$ cat config.mk
export PLATFORM = ihp-sg13g2
export DESIGN_NAME = pipe_stage_fifo
export DESIGN_NICKNAME = d
export VERILOG_FILES = /design/src/rtl/pipe_stage_fifo.sv
export SDC_FILE = /design/constraint.sdc
export NUM_CORES = 1
export LEC_CHECK = 0
export ABC_AREA = 1
export BUFFER_PORTS_ARGS = -buffer_cell sg13g2_buf_4
export CORE_MARGIN = 22
export CORE_UTILIZATION = 45
export CTS_CLUSTER_SIZE = 5
export DETAILED_ROUTE_END_ITERATION = 10
export PLACE_DENSITY_LB_ADDON = 0.1
export SLEW_MARGIN = 25
export SYNTH_ARGS = -nofsm -noshare
export SYNTH_HDL_FRONTEND = slang
export SYNTH_SLANG_ARGS = --single-unit
$ cat constraint.sdc
create_clock -name clk -period 1.1 [get_ports clk]
set_clock_uncertainty 0.15 [all_clocks]
set_input_delay 0.22 -clock clk [delete_from_list [all_inputs] [get_ports clk]]
set_output_delay 0.22 -clock clk [all_outputs]
set_load 0.005 [all_outputs]
$ cat src/rtl/pipe_stage_fifo.sv
// pipe_stage_fifo: elastic pipeline register between two core stages.
// It holds up to DEPTH opaque WIDTH-bit payloads and uses valid/ready
// handshakes on both sides. A synchronous flush squashes all stored entries
// for branch and exception recovery.
//
// Parameters
//   WIDTH       payload width in bits (>= 1)
//   DEPTH       number of storage entries (>= 1, need not be a power of two)
//   FALLTHROUGH 0: registered output. 1: when the buffer is empty, the input
//               is presented combinationally at the output.
//
// Ports
//   clk        rising-edge clock
//   reset      synchronous, active-high reset
//   flush      discards every stored entry and any concurrent input
//   in_valid   upstream offers in_data
//   in_ready   buffer accepts in_data this cycle
//   in_data    payload from upstream
//   out_valid  out_data holds a valid entry
//   out_ready  downstream consumes out_data this cycle
//   out_data   head payload, 0 when out_valid is low
//   count      number of stored entries
module pipe_stage_fifo #(
  parameter int WIDTH       = 64,
  parameter int DEPTH       = 2,
  parameter int FALLTHROUGH = 0
) (
  input  logic                       clk,
  input  logic                       reset,
  input  logic                       flush,
  input  logic                       in_valid,
  output logic                       in_ready,
  input  logic [WIDTH-1:0]           in_data,
  output logic                       out_valid,
  input  logic                       out_ready,
  output logic [WIDTH-1:0]           out_data,
  output logic [$clog2(DEPTH+1)-1:0] count
);

  localparam int CW = $clog2(DEPTH + 1);
  localparam int PW = (DEPTH > 1) ? $clog2(DEPTH) : 1;
  localparam logic [CW-1:0] FULL = CW'(DEPTH);

  logic [WIDTH-1:0] mem [DEPTH];
  logic [PW-1:0]    rd_ptr;
  logic [PW-1:0]    wr_ptr;

  logic empty;
  logic bypass;
  logic push;
  logic pop;
  logic store;
  logic deq;

  function automatic logic [PW-1:0] next_ptr(input logic [PW-1:0] p);
    return (p == PW'(DEPTH - 1)) ? '0 : p + PW'(1);
  endfunction

  assign empty  = (count == '0);
  assign bypass = (FALLTHROUGH != 0) && empty;

  // in_ready looks only at occupancy and flush. A pop in the same cycle does
  // not free a slot, so there is no path from out_ready to in_ready.
  assign in_ready = (count != FULL) && !flush;

  always_comb begin
    out_valid = 1'b0;
    out_data  = '0;
    if (bypass) begin
      out_valid = in_valid && !flush;
      if (out_valid) out_data = in_data;
    end else begin
      out_valid = !empty && !flush;
      if (out_valid) out_data = mem[rd_ptr];
    end
  end

  assign push = in_valid && in_ready;
  assign pop  = out_valid && out_ready;

  // In bypass mode a simultaneous push and pop is forwarded straight through.
  // Nothing is written to storage and the read pointer does not move.
  assign store = push && !(bypass && pop);
  assign deq   = pop && !bypass;

  always_ff @(posedge clk) begin
    if (reset || flush) begin
      count  <= '0;
      rd_ptr <= '0;
      wr_ptr <= '0;
    end else begin
      if (store) wr_ptr <= next_ptr(wr_ptr);
      if (deq)   rd_ptr <= next_ptr(rd_ptr);
      if (store && !deq)      count <= count + CW'(1);
      else if (deq && !store) count <= count - CW'(1);
    end
  end

  // Storage needs no reset; entries are only read while counted as valid.
  always_ff @(posedge clk) begin
    if (!reset && store) mem[wr_ptr] <= in_data;
  end

endmodule
==> results.json, run 1 <==
{
  "startpoint_type": "flop",
  "dp_slack_ns": -0.193,
  "drcViolationCount": 0,
  "netlist_top_cells_count": "199 x nand2_1, 133 x dfrbpq_1, 130 x o21ai_1",
  "grt_pass1_vias": 6011,
  "synth_top_area_share_pct": 55.4,
  "worstSetupPathType": "reg2out",
  "yosysMostFrequentCell": "nand2_1",
  "root_buffer": "buf_8",
  "dr.first_iter.drc_count": 212,
  "violations": "max-fanout violations, negative setup slack",
  "cts_tree": "built",
  "area_growth_pct": 61.4,
  "via_count": 5797,
  "groute.usage.overall_pct": 7.82,
  "cts_sinks": 133,
  "p_comb_share_pct": 8.5,
  "ios": 137,
  "ant_nets": 0,
  "grt.overflow.total": 0,
  "wl_per_cell_um": 20.8,
  "synth-seq-area-share_pct": 55.4,
  "cp.arrival_ns": 1.14,
  "die_y_um": 206,
  "fin_crit_ns": 1.51,
  "gp_congestion": 0.536,
  "tap_cells": 0,
  "end_kind": "primary output",
  "design.core.area_sq_um": 25600,
  "rsz0062_at_grt": "yes",
  "first_pass_iters": 4,
  "required_ns": 0.73,
  "yosysTopAreaCell": "dfrbpq_1",
  "p_per_area_nw_per_um2": 807,
  "nNetsFinal": 1262,
  "grt_pass1_wl_um": 38200,
  "p_switching_mw": 2.66,
  "ir_drop_mv": 25.2,
  "dieArea_sq_um": 42300,
  "worst_slew_margin_rel_pct": 93.0,
  "cts_inserted_buffers": 49,
  "finalHoldViolations": 0,
  "rows": 42,
  "synth_area_sq_um": 11800,
  "start_util_pct": 45.9,
  "clkLatencyLatePin_ns": 0.37,
  "tightest_slew_ns": 0.175,
  "switching_share_pct": 17.4,
  "setup_ws_ns": -0.415,
  "htreeDepth": 5,
  "outcome": "complete, but fails checks",
  "p_leak_nw": 610,
  "setup_viol": 200,
  "path_clk_slew_ns": 0.03,
  "pwr-share-clk_pct": 39.8,
  "antenna_found_initial": 0,
  "synth-seq-cells": 133,
  "diodes": 0,
  "final-max-slew-violation-count": 0,
  "grt_max_degree": 17,
  "syn_avg_cell_area_sq_um": 16.1,
  "synthCells": 731,
  "power_frac_seq_pct": 51.7,
  "crit_fanout": 6,
  "fin_tns_setup_ns": -46.59,
  "vias_per_cell": 4.85,
  "die_w_um": 206,
  "drive_above_1_share_pct": 29.9,
  "routed_wirelength_um": 24900,
  "synth_top_flop_cell": "dfrbpq_1",
  "p_int_mw": 12.7,
  "cts_buffer_depth": 3,
  "ys_types": 20,
  "hold_class": "in2reg",
  "portBuffers": 136,
  "fmax_mhz": 660,
  "synth_warnings": 1,
  "place_hpwl_um": 17600,
  "cap_violations": 0,
  "drv_fanout": 1,
  "period_share_pct": 138,
  "synth_area_leaders": "dfrbpq_1 55%, nand2_1 12%, o21ai_1 10%"
}
==> metrics by stage <==
step | hold slack (ns) | utilization, % | cells | instance area (sq um) | total power [mW]
after detailed placement | 0.130 | 59.7 | 1063 | 15300 | 8.96
after floorplan | 0.117 | - | 863 | 12700 | 8.54
after CTS | 0.0502 | 72.1 | 1193 | 18500 | 15.3
after global placement | 0.126 | 59.7 | 1063 | 15300 | 8.92
after global routing | 0.0642 | 74.1 | 1196 | 19000 | 15.8
final | 0.0508 | 74.1 | 1196 | 19000 | 15.3
==> state kept, by name, indices dropped and copies added, names as in the netlist, named ones only <==
register  cells
count         2
rd_ptr        1
mem         128
wr_ptr        1
==> worst max-delay path, cell delays in order (launching register included) <==
cell and delay, ns:
dfrbpq_2 0.18, o21ai_1 0.14, buf_1 0.12, buf_8 0.11, buf_8 0.09, a21oi_2 0.05
buf_8 0.09
==> final timing paths <==
check	endpoint	start	slack, ns	cells past startpoint
max	out_data[57]	count[1]	-0.41	6
min	count[0]	out_ready	0.05	5
max reg2reg	mem[0][48]	count[0]	-0.25	11
min reg2reg	mem[1][39]	mem[1][39]	0.13	2
==> repair_timing <==
item                                   in CTS  in global routing
setup endpoints to repair                 194                201
resized for setup                          83                 57
pin swaps                                   4                  4
hold buffers                               65                  0
setup buffers                              11                  4
endpoints found under the hold margin     133                  0
==> layer usage <==
metal	vias to the layer above	track usage (%)	wire length (um)
Metal1	3240	-	-
Metal2	2473	19.8	13900
Metal3	84	12.3	10400
Metal4	0	0	516
Metal5	-	0	0
==> placed cells by master, fill, tap and decap left out <==
cell type,count
buf_2,24
nand3_1,5
inv_4,1
tiehi,133
a21o_1,1
dfrbpq_2,3
a21oi_2,63
xor2_1,1
o21ai_1,130
buf_4,158
nand2_1,193
inv_1,74
inv_2,2
nor2_1,3
nand4_1,1
nand2b_1,64
nand2_2,7
nor2b_1,1
dlygate4sd3_1,65
a21oi_1,5
buf_8,73
dfrbpq_1,130
buf_16,27
buf_1,32
==> logic make-up (layout without fill, tap and decap cells) <==
kind of cell,Yosys count,after routing,synth area share [%]
DFF,133,133,55.4
AOI/OAI and AO/OA,199,199,15.4
buffers and inverters,123,456,10.9
other,1,133,0.0617
xor gates and xnor gates,1,1,0.123
and+or+nand+nor,274,274,18.1
==> power groups by stage <==
stage	Clock (mW)	Sequential (mW)	Combinational, mW
after floorplan	0	7.87	0.674
after global placement	0	7.94	0.978
after detailed placement	0	7.95	1.01
after CTS	6.16	7.91	1.24
after global routing	6.42	7.97	1.46
final	6.10	7.91	1.30
==> layout make-up <==
cell class                      instances  area (sq um)
Clock buffer                           49          1500
Clock inverter                          5          27.2
Fill cell                            1092          6630
Inverter                               72           401
Multi-Input combinational cell        474          4310
Sequential cell                       133          6520
Tie cell                              133           965
Timing Repair Buffer                  330          5250
No activity file was read; power rests on OpenSTA's default activity.
==> run 2: changes to the inputs <==
--- a/config.mk
+++ b/config.mk
@@ -5,10 +5,9 @@
 export SDC_FILE = /design/constraint.sdc
 export NUM_CORES = 1
 export LEC_CHECK = 0
-export ABC_AREA = 1
 export BUFFER_PORTS_ARGS = -buffer_cell sg13g2_buf_4
 export CORE_MARGIN = 22
-export CORE_UTILIZATION = 45
+export CORE_UTILIZATION = 30
 export CTS_CLUSTER_SIZE = 5
 export DETAILED_ROUTE_END_ITERATION = 10
 export PLACE_DENSITY_LB_ADDON = 0.1
==> run 2 against run 1 <==
  * Largest cell class unchanged
  * Routed wire length is 5.4% lower
  * Critical path type unchanged
  * Synthesized area is 2.1% lower
  * Clock-buffer cell count stayed put
  * Power is 2.7% higher
  * Flip-flop and latch count stayed put
  * The flow still finishes with violations (max-fanout violations, negative setup slack)
==> results.json, run 2 <==
{
  "ios": 137,
  "die_w_um": 240,
  "start_util_pct": 30.5,
  "design.core.area_sq_um": 37700,
  "drcViolationCount": 0,
  "synth_area_sq_um": 11500,
  "crit_fanout": 8,
  "fin_area_sq_um": 19100,
  "final_util_pct": 50.8,
  "path_clk_slew_ns": 0.02,
  "ir_drop_mv": 7.94,
  "synth-seq-cells": 133,
  "yosysMostFrequentCell": "dfrbpq_1",
  "cts_sinks": 133,
  "hold_class": "in2reg",
  "final-max-slew-violation-count": 0,
  "portBuffers": 136,
  "clkLatencyLatePin_ns": 0.37,
  "via_count": 4705,
  "setup_ws_ns": -0.406,
  "drive_above_1_share_pct": 36.3,
  "die_y_um": 240,
  "antenna_found_initial": 0,
  "largest_reg_flops": 128,
  "violations": "max-fanout violations, negative setup slack",
  "fin_tns_setup_ns": -52.58,
  "diodes": 0,
  "vias_per_cell": 4.81,
  "dr.first_iter.drc_count": 112,
  "p_per_area_nw_per_um2": 823,
  "tightest_slew_ns": 0.205,
  "groute.usage.overall_pct": 5.52,
  "path_buf_inv": 3,
  "startpoint_type": "flop",
  "ys_types": 25,
  "yosysTopAreaCell": "dfrbpq_1",
  "area_growth_pct": 66.2,
  "fill_cells": 2065,
  "root_buffer": "buf_8",
  "grt_max_degree": 17,
  "required_ns": 0.73,
  "first_pass_iters": 4,
  "placed_cell_area_sq_um": 15000,
  "slowest_delay_ns": 0.19,
  "synthCells": 524,
  "regMostFlops": "mem",
  "setup_viol": 196,
  "synth_top_area_share_pct": 56.6,
  "cts_tree": "built",
  "crit_chain": "nor2_2 > or2_2 > buf_8 > buf_4 > nor2_2 > buf_8",
  "grt_pass1_vias": 5557,
  "rows": 51,
  "fmax_mhz": 664,
  "fin_crit_ns": 1.51,
  "grt.overflow.total": 0,
  "p_leak_nw": 1370,
  "nNetsFinal": 1045,
  "wl_per_cell_um": 24.0,
  "tap_cells": 0,
  "cts_buffer_depth": 3,
  "cap_violations": 0,
  "dieArea_sq_um": 57500,
  "cp.arrival_ns": 1.14,
  "cts_inserted_buffers": 49,
  "cp.depth": 6,
  "cpLargestDelayFamily": "buffers and inverters",
  "synth-seq-area-share_pct": 56.6,
  "period_share_pct": 137,
  "grt_pass1_wl_um": 36400,
  "worst_slew_margin_rel_pct": 91.8,
  "final_common_cell": "tiehi",
  "layout_common_cells": "133 x tiehi, 130 x dfrbpq_1, 127 x mux2_1",
  "end_kind": "primary output",
  "outcome": "complete, but fails checks",
  "drv_fanout": 1,
  "synth_warnings": 1,
  "place_hpwl_um": 18200,
  "syn_avg_cell_area_sq_um": 22.0,
  "synth_top_flop_cell": "dfrbpq_1",
  "r2r_cells": 9,
  "rsz0062_at_grt": "yes",
  "finalHoldViolations": 0,
  "synth_area_leaders": "dfrbpq_1 57%, mux2_1 20%, a21oi_1 5.4%",
  "rrSetupSlack_ns": -0.29,
  "netlist_top_cells_count": "133 x dfrbpq_1, 127 x mux2_1, 69 x nor2_1",
  "worst_path_max_delay_cell": "dfrbpq_2",
  "worstSetupPathType": "reg2out",
  "min_path_cells": 5,
  "routed_wirelength_um": 23500,
  "htreeDepth": 5,
  "gp_congestion": 0.539,
  "largestRegisters": "mem (128), count (2)",
  "ant_nets": 0
}
-- run 2: metrics by stage --
step | hold WS [ns] | cells | power, mW | setup WS, ns
final | 0.0787 | 979 | 15.7 | -0.406
after global routing | 0.0650 | 979 | 16.3 | -0.509
after CTS | 0.0519 | 971 | 15.8 | -0.457
after detailed placement | 0.157 | 837 | 9.38 | -0.338
after global placement | 0.157 | 837 | 9.35 | -0.310
after floorplan | 0.137 | 656 | 8.88 | -0.0450
-- run 2: final timing paths --
check	startpoint	to
worst min register to register	mem[0][57]	mem[0][57]
worst min-delay path	in_valid	count[1]
worst max-delay path	count[1]	out_data[10]
worst max register to register	count[1]	mem[1][62]
-- run 2: report_power, final --
part / internal, mW / total (mW) / switching, mW
Combinational: 1.16 / 1.75 / 0.587
Clock: 4.32 / 6.08 / 1.76
Sequential: 7.64 / 7.91 / 0.265
Total: 13.1 / 15.7 / 2.61
-- run 2: kinds of logic (layout without fill, tap and decap cells) --
family,Yosys count,in the layout,synth area share [%]
flip-flops,133,133,56.6
AND/OR/NAND/NOR,147,147,10.9
multiplexers,131,131,20.7
other,1,133,0.0631
AO/OA/AOI/OAI,70,70,5.55
buffers and inverters,42,365,6.18
-- run 2: worst min-delay path, delay by kind of cell --
family          cells  cell delay (ns)
simple gates        2             0.12
compound gates      1             0.05
buf+inv             2             0.18
-- run 2: layer usage --
| layer | GRT usage, % | vias up | part of all wire (%) | wire [um] |
|---|---|---|---|---|
| Metal2 | 13.0 | 2014 | 55 | 12900 |
| Metal5 | 0 | - | 0 | 0 |
| Metal1 | - | 2683 | - | - |
| Metal3 | 9.40 | 8 | 45 | 10600 |
| Metal4 | 0 | 0 | 0.21 | 50 |
-- run 2: final cells by class --
type / count / area [sq um] / area share (%)
Clock buffer: 49 / 1500 / 7.87
Clock inverter: 5 / 27.2 / 0.142
Inverter: 4 / 21.8 / 0.114
Multi-Input combinational cell: 348 / 4590 / 24.0
Sequential cell: 133 / 6520 / 34.1
Tie cell: 133 / 965 / 5.05
Timing Repair Buffer: 307 / 5490 / 28.7
-- run 2: what timing repair did --
item | in CTS | in global routing
hold buffers | 67 | 0
setup buffers | 14 | 9
hold endpoints to repair | 132 | 0
pin swaps | 14 | 18
gates resized for setup | 109 | 56
setup endpoints to repair | 194 | 196
==> run 3: changes to the inputs <==
--- a/config.mk
+++ b/config.mk
@@ -11,6 +11,7 @@
 export CTS_CLUSTER_SIZE = 5
 export DETAILED_ROUTE_END_ITERATION = 10
 export PLACE_DENSITY_LB_ADDON = 0.1
+export REMOVE_ABC_BUFFERS = 1
 export SLEW_MARGIN = 25
 export SYNTH_ARGS = -nofsm -noshare
 export SYNTH_HDL_FRONTEND = slang
==> run 3 against run 2 <==
  * The flow still finishes with violations (max-fanout violations, negative setup slack)
  * Worst hold slack worse by 0.020 ns
  * Global-route usage up 0.093 points
  * Combinational power up 3%
  * Non-clock buffer count down 12
  * First-iteration DRC count up 51%
  * Cell count down 1.2%
  * Setup slack worse by 0.024 ns
  * Cell area up 0.84%
  * Die area unchanged
  * Clock power about the same
  * Highest routed layer is now Metal5
==> results.json, run 3 (synthesized netlist as in run 2, its figures left out) <==
{
  "outcome": "complete, but fails checks",
  "violations": "max-fanout violations, negative setup slack",
  "ff_latch_area_sq_um": 6520,
  "cts_sinks": 133,
  "startpoint_type": "flop",
  "drive_above_1_share_pct": 35.2,
  "routed_wirelength_um": 24000,
  "end_kind": "primary output",
  "clkLatencyLatePin_ns": 0.37,
  "setup_ws_ns": -0.430,
  "grt_pass1_vias": 5529,
  "cts_inserted_buffers": 49,
  "dp_slack_ns": -0.439,
  "die_y_um": 240,
  "via_count": 4739,
  "place_hpwl_um": 18100,
  "ios": 137,
  "cts_tree": "built",
  "regMostFlops": "mem",
  "tap_cells": 0,
  "finalHoldViolations": 0,
  "largestRegisters": "mem (128), count (2)",
  "drcViolationCount": 0,
  "tightest_slew_ns": 0.181,
  "ir_drop_mv": 17.0,
  "final-max-slew-violation-count": 0,
  "diodes": 0,
  "finalPower_mw": 15.8,
  "worst_slew_margin_rel_pct": 92.8,
  "p_leak_nw": 1370,
  "ant_nets": 0,
  "cp.arrival_ns": 1.16,
  "dieArea_sq_um": 57500,
  "setup_viol": 196,
  "drv_fanout": 1,
  "gp_congestion": 0.526,
  "area_growth_pct": 67.6,
  "fmax_mhz": 654,
  "htreeDepth": 5,
  "start_util_pct": 30.5,
  "antenna_found_initial": 0,
  "vias_per_cell": 4.90,
  "portBuffers": 136,
  "rows": 51,
  "groute.usage.overall_pct": 5.61,
  "cap_violations": 0,
  "wl_per_cell_um": 24.8,
  "grt_max_degree": 17,
  "cts_buffer_depth": 3,
  "required_ns": 0.73,
  "p_per_area_nw_per_um2": 819,
  "hold_class": "in2reg",
  "fill_cells": 2034,
  "layout_common_cells": "133 x tiehi, 130 x dfrbpq_1, 127 x mux2_1",
  "dr.first_iter.drc_count": 169,
  "largest_reg_flops": 128,
  "grt_pass1_wl_um": 37400,
  "final_util_pct": 51.2,
  "final_common_cell": "tiehi",
  "period_share_pct": 139,
  "design.core.area_sq_um": 37700,
  "fin_crit_ns": 1.53,
  "worstSetupPathType": "reg2out",
  "multi_input_area_sq_um": 4560,
  "path_clk_slew_ns": 0.03,
  "nNetsFinal": 1033,
  "crit_fanout": 7,
  "root_buffer": "buf_8",
  "grt.overflow.total": 0,
  "first_pass_iters": 4,
  "die_w_um": 240,
  "rsz0062_at_grt": "yes"
}
[run 3: cell count changes in the layout (fill, tap and decap cells not counted), sizes merged]
cell | before | now
buf | 289 | 277
[run 3: layout make-up]
class	count	share of cell area [%]
clock inverters	5	0.141
multi-input cells	348	23.6
flip-flops and latches	133	33.8
clock buffers	49	7.80
tie cells	133	5.01
repair buffers	295	29.4
inverters	4	0.179
[run 3: timing repair]
| action | CTS | global route |
|---|---|---|
| hold buffers | 67 | 0 |
| setup buffers | 12 | 6 |
| gates resized for setup | 82 | 125 |
| pin swaps | 11 | 52 |
| endpoints found under the hold margin | 132 | 0 |
| endpoints found under the setup margin | 192 | 196 |
[run 3: critical path: stages, from the launching register on]
cell and delay [ns]:
dfrbpq_2 0.19, nor2_2 0.04, or2_2 0.20, buf_16 0.12, buf_16 0.08, nor2_2 0.07, buf_8 0.09
[run 3: through the flow]
| stage | area (sq um) | cells | setup TNS (ns) | hold WS, ns |
|---|---|---|---|---|
| 2_1_floorplan | 11800 | 618 | -202.80 | 0.136 |
| 3_5_place_dp | 14900 | 831 | -31.39 | 0.158 |
| 6_report | 19300 | 967 | -47.08 | 0.0585 |
| 4_1_cts | 18300 | 963 | -50.42 | 0.0364 |
| 3_3_place_gp | 14900 | 830 | -26.27 | 0.157 |
| 5_1_grt | 19300 | 967 | -62.69 | 0.0631 |
[run 3: path summary, 6_finish.rpt]
| kind | from | slack (ns) | endpoint | depth (start not counted) |
|---|---|---|---|---|
| max | count[1] | -0.43 | out_data[32] | 6 |
| min reg2reg | mem[0][3] | 0.16 | mem[0][3] | 1 |
| min | in_valid | 0.06 | wr_ptr | 5 |
| max reg2reg | count[1] | -0.25 | mem[1][13] | 8 |
[run 3: metal layers]
layer   routed length (um)  vias to the layer above  GRT usage (%)
Metal5                   2                        -              0
Metal4                  57                        2              0
Metal3               10600                       12           9.46
Metal2               13300                     2067           13.4
Metal1                   -                     2658              -
[run 3: power breakdown]
part	switching, mW	internal [mW]
combinational	0.598	1.20
sequential	0.271	7.64
clock	1.77	4.32
total	2.64	13.2
